--- config.mk ---
export PLATFORM = ihp-sg13g2
export DESIGN_NAME = dot_product_ctrl_flat
export DESIGN_NICKNAME = d
export VERILOG_FILES = /design/src/rtl/dot_product_pkg.sv /design/src/rtl/dot_product_ctrl_if.sv /design/src/rtl/dot_product_ctrl_mac.sv /design/src/rtl/dot_product_ctrl.sv /design/src/flat_wrapper.sv
export SDC_FILE = /design/constraint.sdc
export NUM_CORES = 1
export LEC_CHECK = 0
export ABC_AREA = 1
export BUFFER_PORTS_ARGS = -buffer_cell sg13g2_buf_2
export CORE_MARGIN = 25
export CORE_UTILIZATION = 50
export CTS_CLUSTER_DIAMETER = 40
export DETAILED_ROUTE_END_ITERATION = 16
export MAX_ROUTING_LAYER = Metal4
export PLACE_DENSITY = 0.65
export SLEW_MARGIN = 20
export SYNTH_ARGS = -nofsm -noshare
export SYNTH_HDL_FRONTEND = slang
export SYNTH_HIERARCHICAL = 1
export SYNTH_SLANG_ARGS = --single-unit
--- constraint.sdc ---
create_clock -name clk -period 11.1 [get_ports clk]
set_input_delay 1.11 -clock clk [delete_from_list [all_inputs] [get_ports clk]]
set_output_delay 1.11 -clock clk [all_outputs]
set_load 0.02 [all_outputs]
--- src/rtl/dot_product_pkg.sv ---
// Shared sizing constants and FSM state encoding for the dot-product sequencer.
package dot_product_pkg;
  localparam int Data_Width = 8;
  localparam int Addr_Width = 4;
  localparam int Ram_Depth  = 1 << Addr_Width;
  localparam int Para_Deg   = 4;
  localparam int Word_Width = Para_Deg * Data_Width;
  localparam int Prod_Width = 2 * Data_Width;
  localparam int Acc_Width  = Para_Deg * Data_Width;

  typedef enum logic [2:0] {
    IDLE,
    READ,
    DRAIN,
    WRITE,
    DONE
  } state_t;
endpackage

--- src/rtl/dot_product_ctrl_if.sv ---
// SRAM-side bus: shared read port for both operand SRAMs and the result SRAM write port.
interface dot_product_ctrl_if;
  import dot_product_pkg::*;

  logic                  In_Chip_Select;
  logic                  In_En_Read;
  logic [Addr_Width-1:0] In_Read_Addr;
  logic [Word_Width-1:0] In0_Read_Data;
  logic [Word_Width-1:0] In1_Read_Data;
  logic                  Out_Chip_Select;
  logic                  Out_En_Write;
  logic [Addr_Width-1:0] Out_Write_Addr;
  logic [Word_Width-1:0] Out_Write_Data;

  modport master (
    output In_Chip_Select, In_En_Read, In_Read_Addr,
    input  In0_Read_Data, In1_Read_Data,
    output Out_Chip_Select, Out_En_Write, Out_Write_Addr, Out_Write_Data
  );

  modport slave (
    input  In_Chip_Select, In_En_Read, In_Read_Addr,
    output In0_Read_Data, In1_Read_Data,
    input  Out_Chip_Select, Out_En_Write, Out_Write_Addr, Out_Write_Data
  );
endinterface

--- src/rtl/dot_product_ctrl_mac.sv ---
// Combinational lane-wise unsigned multiply and sum of two packed SRAM words.
module dot_lane_mac
  import dot_product_pkg::*;
(
  input  logic [Word_Width-1:0] a,
  input  logic [Word_Width-1:0] b,
  output logic [Acc_Width-1:0]  sum
);

  function automatic logic [Prod_Width-1:0] lane_mul(input logic [Data_Width-1:0] x,
                                                     input logic [Data_Width-1:0] y);
    return Prod_Width'(x) * Prod_Width'(y);
  endfunction

  always_comb begin
    sum = '0;
    for (int i = 0; i < Para_Deg; i++) begin
      sum = sum + Acc_Width'(lane_mul(a[i*Data_Width +: Data_Width],
                                      b[i*Data_Width +: Data_Width]));
    end
  end

endmodule

--- src/rtl/dot_product_ctrl.sv ---
// Sequencer: streams Vec_Len words from two operand SRAMs, accumulates the
// lane-wise dot product and writes the sum to the result SRAM.
module dot_product_ctrl
  import dot_product_pkg::*;
(
  input  logic                  clk,
  input  logic                  rst,
  input  logic                  Start,
  input  logic [Addr_Width:0]   Vec_Len,
  input  logic [Addr_Width-1:0] Out_Addr,
  output logic                  Busy,
  output logic                  Done,
  output logic                  Err,
  output logic [Acc_Width-1:0]  Result,
  dot_product_ctrl_if.master    sram
);

  localparam logic [Addr_Width:0] Depth_L = (Addr_Width + 1)'(Ram_Depth);

  state_t                state, state_n;
  logic [Addr_Width:0]   addr_cnt;
  logic [Addr_Width:0]   len_q;
  logic [Addr_Width-1:0] out_addr_q;
  logic                  err_q;
  logic                  vld_p1;
  logic                  len_ok;
  logic [Acc_Width-1:0]  acc;
  logic [Acc_Width-1:0]  lane_sum;

  assign len_ok = (Vec_Len != '0) && (Vec_Len <= Depth_L);

  dot_lane_mac u_mac (
    .a   (sram.In0_Read_Data),
    .b   (sram.In1_Read_Data),
    .sum (lane_sum)
  );

  always_ff @(posedge clk) begin
    if (rst) begin
      state      <= IDLE;
      addr_cnt   <= '0;
      len_q      <= '0;
      out_addr_q <= '0;
      err_q      <= 1'b0;
      vld_p1     <= 1'b0;
      acc        <= '0;
      Result     <= '0;
    end else begin
      state <= state_n;
      // Stage p1: read data for the address issued last cycle is on the bus.
      vld_p1 <= (state == READ);
      if (vld_p1) begin
        acc <= acc + lane_sum;
      end
      case (state)
        IDLE: begin
          if (Start) begin
            len_q      <= Vec_Len;
            out_addr_q <= Out_Addr;
            addr_cnt   <= '0;
            err_q      <= !len_ok;
            if (len_ok) begin
              acc <= '0;
            end
          end
        end
        READ: addr_cnt <= addr_cnt + 1'b1;
        // Loaded on the way into DONE so Result is already valid while Done is high.
        WRITE: Result <= acc;
        default: ;
      endcase
    end
  end

  always_comb begin
    state_n              = state;
    Busy                 = (state != IDLE);
    Done                 = 1'b0;
    Err                  = 1'b0;
    sram.In_Chip_Select  = 1'b0;
    sram.In_En_Read      = 1'b0;
    sram.In_Read_Addr    = '0;
    sram.Out_Chip_Select = 1'b0;
    sram.Out_En_Write    = 1'b0;
    sram.Out_Write_Addr  = '0;
    sram.Out_Write_Data  = '0;
    case (state)
      IDLE: begin
        if (Start) begin
          state_n = len_ok ? READ : DONE;
        end
      end
      READ: begin
        sram.In_Chip_Select = 1'b1;
        sram.In_En_Read     = 1'b1;
        sram.In_Read_Addr   = addr_cnt[Addr_Width-1:0];
        if (addr_cnt == len_q - 1'b1) begin
          state_n = DRAIN;
        end
      end
      DRAIN: state_n = WRITE;
      WRITE: begin
        sram.Out_Chip_Select = 1'b1;
        sram.Out_En_Write    = 1'b1;
        sram.Out_Write_Addr  = out_addr_q;
        sram.Out_Write_Data  = acc;
        state_n              = DONE;
      end
      DONE: begin
        Done    = 1'b1;
        Err     = err_q;
        state_n = IDLE;
      end
      default: state_n = IDLE;
    endcase
  end

endmodule

--- src/flat_wrapper.sv ---
// flat-port wrapper written by rule: the top's interface ports become plain ports
module dot_product_ctrl_flat import dot_product_pkg::*;
  (clk, rst, Start, Vec_Len, Out_Addr, Busy, Done, Err, Result, sram_In_Chip_Select, sram_In_En_Read, sram_In_Read_Addr, sram_In0_Read_Data, sram_In1_Read_Data, sram_Out_Chip_Select, sram_Out_En_Write, sram_Out_Write_Addr, sram_Out_Write_Data);
  dot_product_ctrl_if sram_i ();
  input  logic clk;
  input  logic rst;
  input  logic Start;
  input  logic [Addr_Width:0] Vec_Len;
  input  logic [Addr_Width-1:0] Out_Addr;
  output logic Busy;
  output logic Done;
  output logic Err;
  output logic [Acc_Width-1:0] Result;
  output wire logic [$bits(sram_i.In_Chip_Select)-1:0] sram_In_Chip_Select;
  output wire logic [$bits(sram_i.In_En_Read)-1:0] sram_In_En_Read;
  output wire logic [$bits(sram_i.In_Read_Addr)-1:0] sram_In_Read_Addr;
  input wire logic [$bits(sram_i.In0_Read_Data)-1:0] sram_In0_Read_Data;
  input wire logic [$bits(sram_i.In1_Read_Data)-1:0] sram_In1_Read_Data;
  output wire logic [$bits(sram_i.Out_Chip_Select)-1:0] sram_Out_Chip_Select;
  output wire logic [$bits(sram_i.Out_En_Write)-1:0] sram_Out_En_Write;
  output wire logic [$bits(sram_i.Out_Write_Addr)-1:0] sram_Out_Write_Addr;
  output wire logic [$bits(sram_i.Out_Write_Data)-1:0] sram_Out_Write_Data;
  assign sram_In_Chip_Select = sram_i.In_Chip_Select;
  assign sram_In_En_Read = sram_i.In_En_Read;
  assign sram_In_Read_Addr = sram_i.In_Read_Addr;
  assign sram_i.In0_Read_Data = sram_In0_Read_Data;
  assign sram_i.In1_Read_Data = sram_In1_Read_Data;
  assign sram_Out_Chip_Select = sram_i.Out_Chip_Select;
  assign sram_Out_En_Write = sram_i.Out_En_Write;
  assign sram_Out_Write_Addr = sram_i.Out_Write_Addr;
  assign sram_Out_Write_Data = sram_i.Out_Write_Data;
  dot_product_ctrl u_core (.clk(clk), .rst(rst), .Start(Start), .Vec_Len(Vec_Len), .Out_Addr(Out_Addr), .Busy(Busy), .Done(Done), .Err(Err), .Result(Result), .sram(sram_i));
endmodule
==> results.sh, run 1 <==
export IMPL_status="completed"
export IMPL_drive_above_1_share_pct=13.0
export IMPL_nFillCells=3639
export IMPL_dp_hpwl_mm=50.4
export IMPL_rsz0062_at_grt="no"
export IMPL_worst_pin_slew_ns=0.351
export IMPL_place_area_um2=30100
export IMPL_fin_crit_ns=6.58
export IMPL_design_area_um2=30900
export IMPL_finalHoldViolations=0
export IMPL_min_path_cells=2
export IMPL_skew_ns=0.00701
export IMPL_clk_path_buf_depth=3
export IMPL_drtIter0Drc=728
export IMPL_die_area_um2=85400
export IMPL_hold_buffers=0
export IMPL_vias=16100
export IMPL_cts_root_buf="buf_8"
export IMPL_critical_path_class="input pin to flip-flop"
export IMPL_ys_seq_area_share_pct=13.9
export IMPL_grt_usage_pct=12.0
export IMPL_cts_tree="done"
export IMPL_path_buf_inv=3
export IMPL_die_x_um=292
export IMPL_start_util_pct=51.1
export IMPL_grt_overflow=0
export IMPL_tns_ns=0
export IMPL_min_period_over_period_pct=59.2
export IMPL_drt_first_pass_iters=5
export IMPL_ys_warn_count=5
export IMPL_drc=0
export IMPL_setup_viol=0
export IMPL_avgSynthCellArea_um2=10.6
export IMPL_path_common_cell="nand2_2"
export IMPL_cts_sinks=83
export IMPL_worstHoldEndpoint="u_core/out_addr_q[1]$_SDFFE_PP0P_"
export IMPL_cts_buffers=25
export IMPL_postLayoutCoreUtil_pct=53.7
export IMPL_cp_max_fo=8
export IMPL_cp_slowest_cell="nand4_1"
export IMPL_antennaDiodeCount=0
export IMPL_multi_input_area_um2=21700
export IMPL_syn_inst=2777
export IMPL_nWellTaps=0
export IMPL_core_area_um2=57500
export IMPL_slew_headroom_pct=86.0
export IMPL_drv_fanout=0
export IMPL_antenna_found_initial=0
export IMPL_start_kind="input pin"
export IMPL_cts_resized=0
export IMPL_die_y_um=292
export IMPL_timing_rr_start="u_core/acc[1]$_SDFF_PP0_"
export IMPL_rrSetupSlack_ns=8.31
export IMPL_num_rows=63
export IMPL_cap_violations=0
export IMPL_ctsHtreeMaxLevel=4
export IMPL_crit_arrival_ns=6.74
export IMPL_cp_top_family="simple AND/OR/NAND/NOR gates"
export IMPL_syn_cell_area_um2=29400
export IMPL_cp_required_ns=11.27
export IMPL_first_global_vias=15600
export IMPL_r2r_end="u_core/acc[30]$_SDFF_PP0_"
export IMPL_ant_nets=0
export IMPL_clkTransAtPathRegs_ns=0.03
export IMPL_seq_area_um2=4070
export IMPL_hp_class="flip-flop to flip-flop"
export IMPL_slew_viol_final=0
export IMPL_r2r_cells=33
export IMPL_gp_congestion=0.667
export IMPL_wire_per_inst_um=19.3
export IMPL_numPortBuffers=154
export IMPL_vias_per_cell=5.40
export IMPL_cts_setup_buffers=0
export IMPL_synthToLayoutAreaGrowth_pct=5.25
export IMPL_io_pins=155
export IMPL_worstSkewPairLatency_ns=0.29
export IMPL_timing_fmax_mhz=152
export IMPL_grt_pass1_wl_mm=91.9
export IMPL_synth_seq_cells=83
export IMPL_slowest_delay_ns=0.35
export IMPL_grt_max_degree=9
export IMPL_ys_types=39
export IMPL_endpoint_kind="flip-flop"
export IMPL_postRouteWirelength_mm=57.5
export IMPL_final_net_count=3054
export IMPL_min_delay_start="u_core/out_addr_q[1]$_SDFFE_PP0P_"
==> worst reg2reg max path: cells and delay by family (launching register included) <==
family	cells	stage delay (ns)
simple gates	31	2.21
flops	1	0.27
compound gates	1	0.14
xor+xnor	1	0.08
==> kinds of logic after synthesis <==
| group | share of synthesized area (%) |
|---|---|
| AND/OR/NAND/NOR | 41.2 |
| flip-flops | 13.9 |
| AO/OA/AOI/OAI | 11.4 |
| XOR/XNOR | 21.4 |
| other | 0.0494 |
| buffers and inverters | 12.2 |
==> metrics by stage <==
step	hold WS (ns)	setup slack, ns	instances
final	0.293	4.52	2979
after global routing	0.313	3.75	2979
after CTS	0.292	4.55	2979
after detailed placement	0.284	4.26	2951
after global placement	0.278	4.42	2951
after floorplan	0.269	5.19	2872
==> worst max path at each step <==
stage,start,end,slack (ns),cells past startpoint
after floorplan,sram_In1_Read_Data[14],u_core/acc[31]$_SDFF_PP0_,5.19,58
after global placement,sram_In1_Read_Data[9],u_core/acc[31]$_SDFF_PP0_,4.42,62
after detailed placement,sram_In1_Read_Data[9],u_core/acc[31]$_SDFF_PP0_,4.26,65
after CTS,sram_In1_Read_Data[9],u_core/acc[31]$_SDFF_PP0_,4.55,65
after global routing,sram_In1_Read_Data[9],u_core/acc[31]$_SDFF_PP0_,3.75,58
final,sram_In1_Read_Data[9],u_core/acc[31]$_SDFF_PP0_,4.52,63
==> cells in the final DEF (no fill, tap or decap), types with 7 or more instances in the layout <==
cell | netlist | routed
buf_16 | 11 | 8
buf_8 | 20 | 17
tiehi | 1 | 83
nand2_2 | 167 | 167
tielo | 1 | 14
nor2b_1 | 67 | 67
and2_1 | 23 | 23
inv_1 | 342 | 345
a21o_1 | 29 | 29
xnor2_1 | 222 | 222
buf_1 | 74 | 38
nand2_1 | 525 | 525
dfrbpq_1 | 83 | 83
a22oi_1 | 13 | 13
nand3b_1 | 16 | 16
nand3_1 | 230 | 230
a21oi_2 | 8 | 8
nor2_2 | 7 | 7
xor2_1 | 210 | 210
a21oi_1 | 228 | 228
inv_2 | 9 | 9
o21ai_1 | 66 | 66
buf_2 | 4 | 154
nor3_1 | 22 | 22
nand2b_1 | 82 | 82
nor2_1 | 280 | 280
==> cells in the mapped netlist (all sizes together) <==
cell type	n	area, µm²
tielo	1	7.26
xor2	210	3050
tiehi	1	7.26
nand2b	87	816
nor2b	70	646
a221oi	3	43.5
or2	8	76.2
a21oi	236	2180
dfrbpq	83	4070
and2	25	230
nand3	230	2090
a21o	29	368
a22oi	13	141
o21ai	66	599
nor4	1	10.9
nor3	23	216
buf	113	1600
xnor2	222	3220
nand4	5	54.4
nand2	692	5630
nor2	287	2110
inv	355	1980
and3	1	12.7
nand3b	16	203
==> layout make-up <==
class	count	area share, %
tie	97	2.28
sequential	83	13.2
inverter	355	6.40
timing repair buffer	192	5.41
clock buffer	25	2.47
clock inverter	3	0.0529
multi-input combinational	2224	70.2
==> flip-flops by register name (all words and copies together), names as in the netlist <==
| name | flops |
|---|---|
| u_core/len_q | 5 |
| u_core/acc | 32 |
| u_core/addr_cnt | 5 |
| u_core/state | 3 |
| u_core/vld_p1 | 1 |
| u_core/out_addr_q | 4 |
| u_core/Result | 32 |
| u_core/err_q | 1 |
==> metal layers <==
layer | global-route usage, % | wire [µm]
Metal2 | 22.6 | 32100
Metal3 | 13.1 | 23400
Metal4 | 0.0806 | 2010
Metal5 | - | 0
Power of run 1 is not shown: default switching activity piles up to over one toggle a cycle in this logic, so the estimate is an artifact.
==> run 2, diff against run 1 <==
Settings changed: ABC_AREA 1 to 0, PLACE_DENSITY 0.65 to 0.64.
Clock period 11.1 ns to 6.2 ns, I/O delays scaled along.
==> results.sh, run 2 <==
export IMPL_endpoint_kind="flip-flop"
export IMPL_start_util_pct=50.6
export IMPL_wl_metal4_mm=3.94
export IMPL_vias=22200
export IMPL_cp_slowest_cell="nor4_2"
export IMPL_top_layer="Metal4"
export IMPL_die_area_um2=101000
export IMPL_hold_buffers=0
export IMPL_avgSynthCellArea_um2=10.9
export IMPL_biggestRegsByFlops="u_core/Result (32), u_core/acc (32)"
export IMPL_cts_buffers=17
export IMPL_crit_arrival_ns=6.28
export IMPL_layout_common_cells="nand2_1, buf_1, xnor2_1"
export IMPL_gp_congestion=0.641
export IMPL_synthTopCellsByCount="nand2_1, xnor2_1, o21ai_1, buf_1, nor2_1"
export IMPL_metal2_length_mm=39.9
export IMPL_path_common_cell="xnor2_1"
export IMPL_die_y_um=317
export IMPL_die_x_um=317
export IMPL_slew_viol_final=0
export IMPL_first_global_vias=21100
export IMPL_drtIter0Drc=1404
export IMPL_slew_headroom_pct=81.2
export IMPL_cp_top_family="compound AO/OA/AOI/OAI gates"
export IMPL_ys_warn_count=5
export IMPL_cts_tree="done"
export IMPL_worstSkewPairLatency_ns=0.30
export IMPL_hp_class="flip-flop to flip-flop"
export IMPL_fin_ws_ns=0.101
export IMPL_grt_pass1_wl_mm=124
export IMPL_dr_wl_metal3_mm=34.3
export IMPL_synthToLayoutAreaGrowth_pct=12.3
export IMPL_io_pins=155
export IMPL_fin_crit_ns=6.10
export IMPL_cap_violations=0
export IMPL_core_area_um2=70500
export IMPL_dp_hpwl_mm=65.0
export IMPL_cp_max_fo=6
export IMPL_worst_pin_slew_ns=0.472
export IMPL_final_net_count=3780
export IMPL_num_rows=70
export IMPL_syn_cell_area_um2=35700
export IMPL_drive_above_1_share_pct=9.74
export IMPL_setup_viol=0
export IMPL_postRouteWirelength_mm=78.1
export IMPL_mostFrequentLayoutCell="nand2_1"
export IMPL_ys_seq_area_share_pct=11.4
export IMPL_tns_ns=0
export IMPL_yosys_top_cells_area="xnor2_1, dfrbpq_1, nand2_1, o21ai_1, xor2_1"
export IMPL_antenna_found_initial=0
export IMPL_timing_fmax_mhz=164
export IMPL_violations="max-fanout violations"
export IMPL_cts_sinks=83
export IMPL_ys_types=42
export IMPL_grt_max_degree=17
export IMPL_drc=0
export IMPL_finalHoldViolations=0
export IMPL_cts_root_buf="buf_8"
export IMPL_whs_ns=0.296
export IMPL_synth_seq_cells=83
export IMPL_grt_usage_pct=13.3
export IMPL_drv_fanout=1
export IMPL_seq_area_um2=4070
export IMPL_clk_path_buf_depth=2
export IMPL_ctsHtreeMaxLevel=4
export IMPL_wire_per_inst_um=21.0
export IMPL_skew_ns=0.0178
export IMPL_grt_overflow=0
export IMPL_drt_first_pass_iters=6
export IMPL_nFillCells=4259
export IMPL_min_period_over_period_pct=98.4
export IMPL_path_buf_inv=8
export IMPL_synth_top_area_share_pct=14.8
export IMPL_synth_top_area_cell="xnor2_1"
export IMPL_clkTransAtPathRegs_ns=0.03
export IMPL_numPortBuffers=154
export IMPL_multi_input_area_um2=27800
export IMPL_rsz0062_at_grt="yes"
export IMPL_synth_main_ff_cell="dfrbpq_1"
export IMPL_vias_per_cell=5.99
export IMPL_critical_path_class="input pin to flip-flop"
export IMPL_nWellTaps=0
export IMPL_synth_most_common_cell="nand2_1"
export IMPL_status="finished with violations"
export IMPL_syn_inst=3264
export IMPL_start_kind="input pin"
export IMPL_cp_required_ns=6.38
export IMPL_place_ws_ns=-0.263
export IMPL_antennaDiodeCount=0
export IMPL_slowest_delay_ns=0.23
export IMPL_ant_nets=0
## run 2: cell types whose count changed after synthesis, sizes merged, moves of 99 or more
cell   delta
buf     +233
inv     -225
nand3   -143
o21ai   +210
nand2   -155
and2     +99
xnor2   +142
## run 2: metrics by stage
| step | instance area (µm²) | std cells | utilization (%) |
|---|---|---|---|
| floorplan | 36400 | 3359 | - |
| global placement | 37500 | 3573 | 53.2 |
| detailed placement | 37500 | 3573 | 53.2 |
| CTS | 38400 | 3603 | 54.4 |
| global route | 40100 | 3715 | 56.8 |
| finish | 40100 | 3715 | 56.8 |
## run 2: what timing repair did
item | CTS | global route
gates resized for setup | 0 | 160
setup endpoints to repair | 0 | 20
hold endpoints to repair | 0 | 0
setup buffers | 0 | 112
## run 2: kinds of logic after synthesis
logic type,Yosys count,synth area share (%)
compound gates,700,19.8
xor+xnor,508,20.7
buf+inv,476,11.4
flops,83,11.4
mux,30,1.53
other cells,2,0.0407
simple gates,1465,35.2
## run 2: metal layers
metal	global-route usage [%]	up-vias
Metal5	-	-
Metal4	0.279	0
Metal3	15.6	655
Metal2	23.4	9963
Metal1	-	11600
## run 2: worst min-delay path: cells and delay by family (launching register included)
| kind | cells | cell delay, ns |
|---|---|---|
| flops | 1 | 0.18 |
| compound gates | 1 | 0.05 |
| buf+inv | 1 | 0.04 |
## run 2: worst paths after layout
check	endpoint	cells after the start	from	slack, ns
setup / recovery	u_core/acc[24]$_SDFF_PP0_	44	sram_In0_Read_Data[4]	0.10
hold / removal	u_core/err_q$_SDFFE_PP0P_	2	u_core/err_q$_SDFFE_PP0P_	0.30
setup reg to reg	u_core/acc[30]$_SDFF_PP0_	10	u_core/acc[10]$_SDFF_PP0_	4.14
hold reg to reg	u_core/err_q$_SDFFE_PP0P_	2	u_core/err_q$_SDFFE_PP0P_	0.30
## run 2: final cells by class
class / instances / area share, %
clock buffer: 17 / 1.87
clock inverter: 13 / 0.177
inverter: 130 / 1.77
multi-input combinational: 2703 / 69.5
sequential: 83 / 10.1
tie: 97 / 1.76
timing repair buffer: 672 / 14.8
Power of run 2 is left out for the same reason.
==> run 3, diff against run 2 <==
Settings changed: MAX_ROUTING_LAYER Metal4 to not set.
==> results.sh, run 3 (same netlist as run 2, synthesis figures left out) <==
export IMPL_antennaDiodeCount=0
export IMPL_grt_pass1_wl_mm=124
export IMPL_status="finished with violations"
export IMPL_nFillCells=4259
export IMPL_timing_fmax_mhz=163
export IMPL_fin_crit_ns=6.12
export IMPL_clkTransAtPathRegs_ns=0.03
export IMPL_num_rows=70
export IMPL_ant_nets=0
export IMPL_wire_per_inst_um=21.1
export IMPL_clk_path_buf_depth=2
export IMPL_start_util_pct=50.6
export IMPL_cap_violations=0
export IMPL_die_x_um=317
export IMPL_finalHoldViolations=0
export IMPL_die_y_um=317
export IMPL_drt_first_pass_iters=5
export IMPL_io_pins=155
export IMPL_drc=0
export IMPL_crit_arrival_ns=6.29
export IMPL_start_kind="input pin"
export IMPL_cts_sinks=83
export IMPL_numPortBuffers=154
export IMPL_cts_buffers=17
export IMPL_hold_buffers=0
export IMPL_dp_hpwl_mm=65.0
export IMPL_cp_slowest_cell="nor4_2"
export IMPL_violations="max-fanout violations"
export IMPL_cp_required_ns=6.38
export IMPL_worst_pin_slew_ns=0.505
export IMPL_endpoint_kind="flip-flop"
export IMPL_nWellTaps=0
export IMPL_skew_ns=0.0185
export IMPL_vias_per_cell=6.00
export IMPL_rsz0062_at_grt="yes"
export IMPL_drtIter0Drc=1401
export IMPL_path_common_cell="o21ai_1"
export IMPL_drive_above_1_share_pct=9.62
export IMPL_slew_headroom_pct=79.9
export IMPL_slowest_delay_ns=0.22
export IMPL_hp_class="flip-flop to flip-flop"
export IMPL_first_global_vias=21000
export IMPL_gp_congestion=0.518
export IMPL_slew_viol_final=0
export IMPL_mostFrequentLayoutCell="nand2_1"
export IMPL_cp_max_fo=4
export IMPL_whs_ns=0.298
export IMPL_synthToLayoutAreaGrowth_pct=12.1
export IMPL_biggestRegsByFlops="u_core/Result (32), u_core/acc (32)"
export IMPL_postRouteWirelength_mm=78.2
export IMPL_setup_viol=0
export IMPL_worstSkewPairLatency_ns=0.30
export IMPL_cts_tree="done"
export IMPL_grt_overflow=0
export IMPL_core_area_um2=70500
export IMPL_final_net_count=3776
export IMPL_die_area_um2=101000
export IMPL_grt_usage_pct=9.62
export IMPL_cts_root_buf="buf_8"
export IMPL_ctsHtreeMaxLevel=4
export IMPL_antenna_found_initial=0
export IMPL_min_period_over_period_pct=98.7
export IMPL_vias=22300
export IMPL_grt_max_degree=17
export IMPL_critical_path_class="input pin to flip-flop"
export IMPL_drv_fanout=1
export IMPL_layout_common_cells="nand2_1, buf_1, xnor2_1"
==> run 3: changes by cell type in the layout (fill, tap and decap cells not counted), moves of 2 or more <==
cell	change
buf_1	-3
buf_2	-2
nor4_1	+2
nor4_2	-2
==> run 3: per-layer routing <==
metal	global-route usage, %	wire length, µm	up-vias	part of all wire [%]
Metal1	-	-	11600	-
Metal3	15.6	34200	650	44
Metal2	23.4	40500	9985	52
Metal4	0.279	3500	5	4.5
Metal5	0	36	-	0.046
==> run 3: final timing paths <==
| check | from | endpoint | slack, ns | depth (start not counted) |
|---|---|---|---|---|
| worst max-delay path | sram_In1_Read_Data[12] | u_core/acc[24]$_SDFF_PP0_ | 0.08 | 44 |
| worst max register to register | u_core/acc[10]$_SDFF_PP0_ | u_core/acc[30]$_SDFF_PP0_ | 4.14 | 10 |
| worst min-delay path | u_core/Result[8]$_SDFFE_PP0P_ | u_core/Result[8]$_SDFFE_PP0P_ | 0.30 | 2 |
| worst min register to register | u_core/Result[8]$_SDFFE_PP0P_ | u_core/Result[8]$_SDFFE_PP0P_ | 0.30 | 2 |
==> run 3: critical path, delay by kind of cell <==
kind | cells | cell delay (ns)
XOR/XNOR | 6 | 1.04
AND/OR/NAND/NOR | 13 | 1.83
multiplexers | 1 | 0.15
AO/OA/AOI/OAI | 16 | 1.83
buffers and inverters | 8 | 0.81
==> run 3: cell type report <==
type | instances | area [µm²] | area share [%]
tie | 97 | 704 | 1.76
sequential | 83 | 4070 | 10.2
multi-input combinational | 2703 | 27800 | 69.5
clock inverter | 13 | 70.8 | 0.177
timing repair buffer | 668 | 5880 | 14.7
clock buffer | 17 | 749 | 1.87
inverter | 130 | 711 | 1.78
==> run 3: through the flow <==
| step | TNS (ns) | cells | utilization, % | instance area (µm²) | worst slack (ns) |
|---|---|---|---|---|---|
| after floorplan | 0 | 3359 | - | 36400 | 0.0179 |
| after global routing | -3.37 | 3711 | 56.7 | 40000 | -0.334 |
| after detailed placement | -2.81 | 3573 | 53.2 | 37500 | -0.263 |
| after CTS | 0 | 3603 | 54.4 | 38400 | 0.0148 |
| final | 0 | 3711 | 56.7 | 40000 | 0.0829 |
| after global placement | -0.159 | 3573 | 53.2 | 37500 | -0.0622 |
==> run 3: repair_timing <==
action | CTS | global route
setup buffers | 0 | 108
setup endpoints to repair | 0 | 20
resized for setup | 0 | 155
Power of run 3 is left out for the same reason.
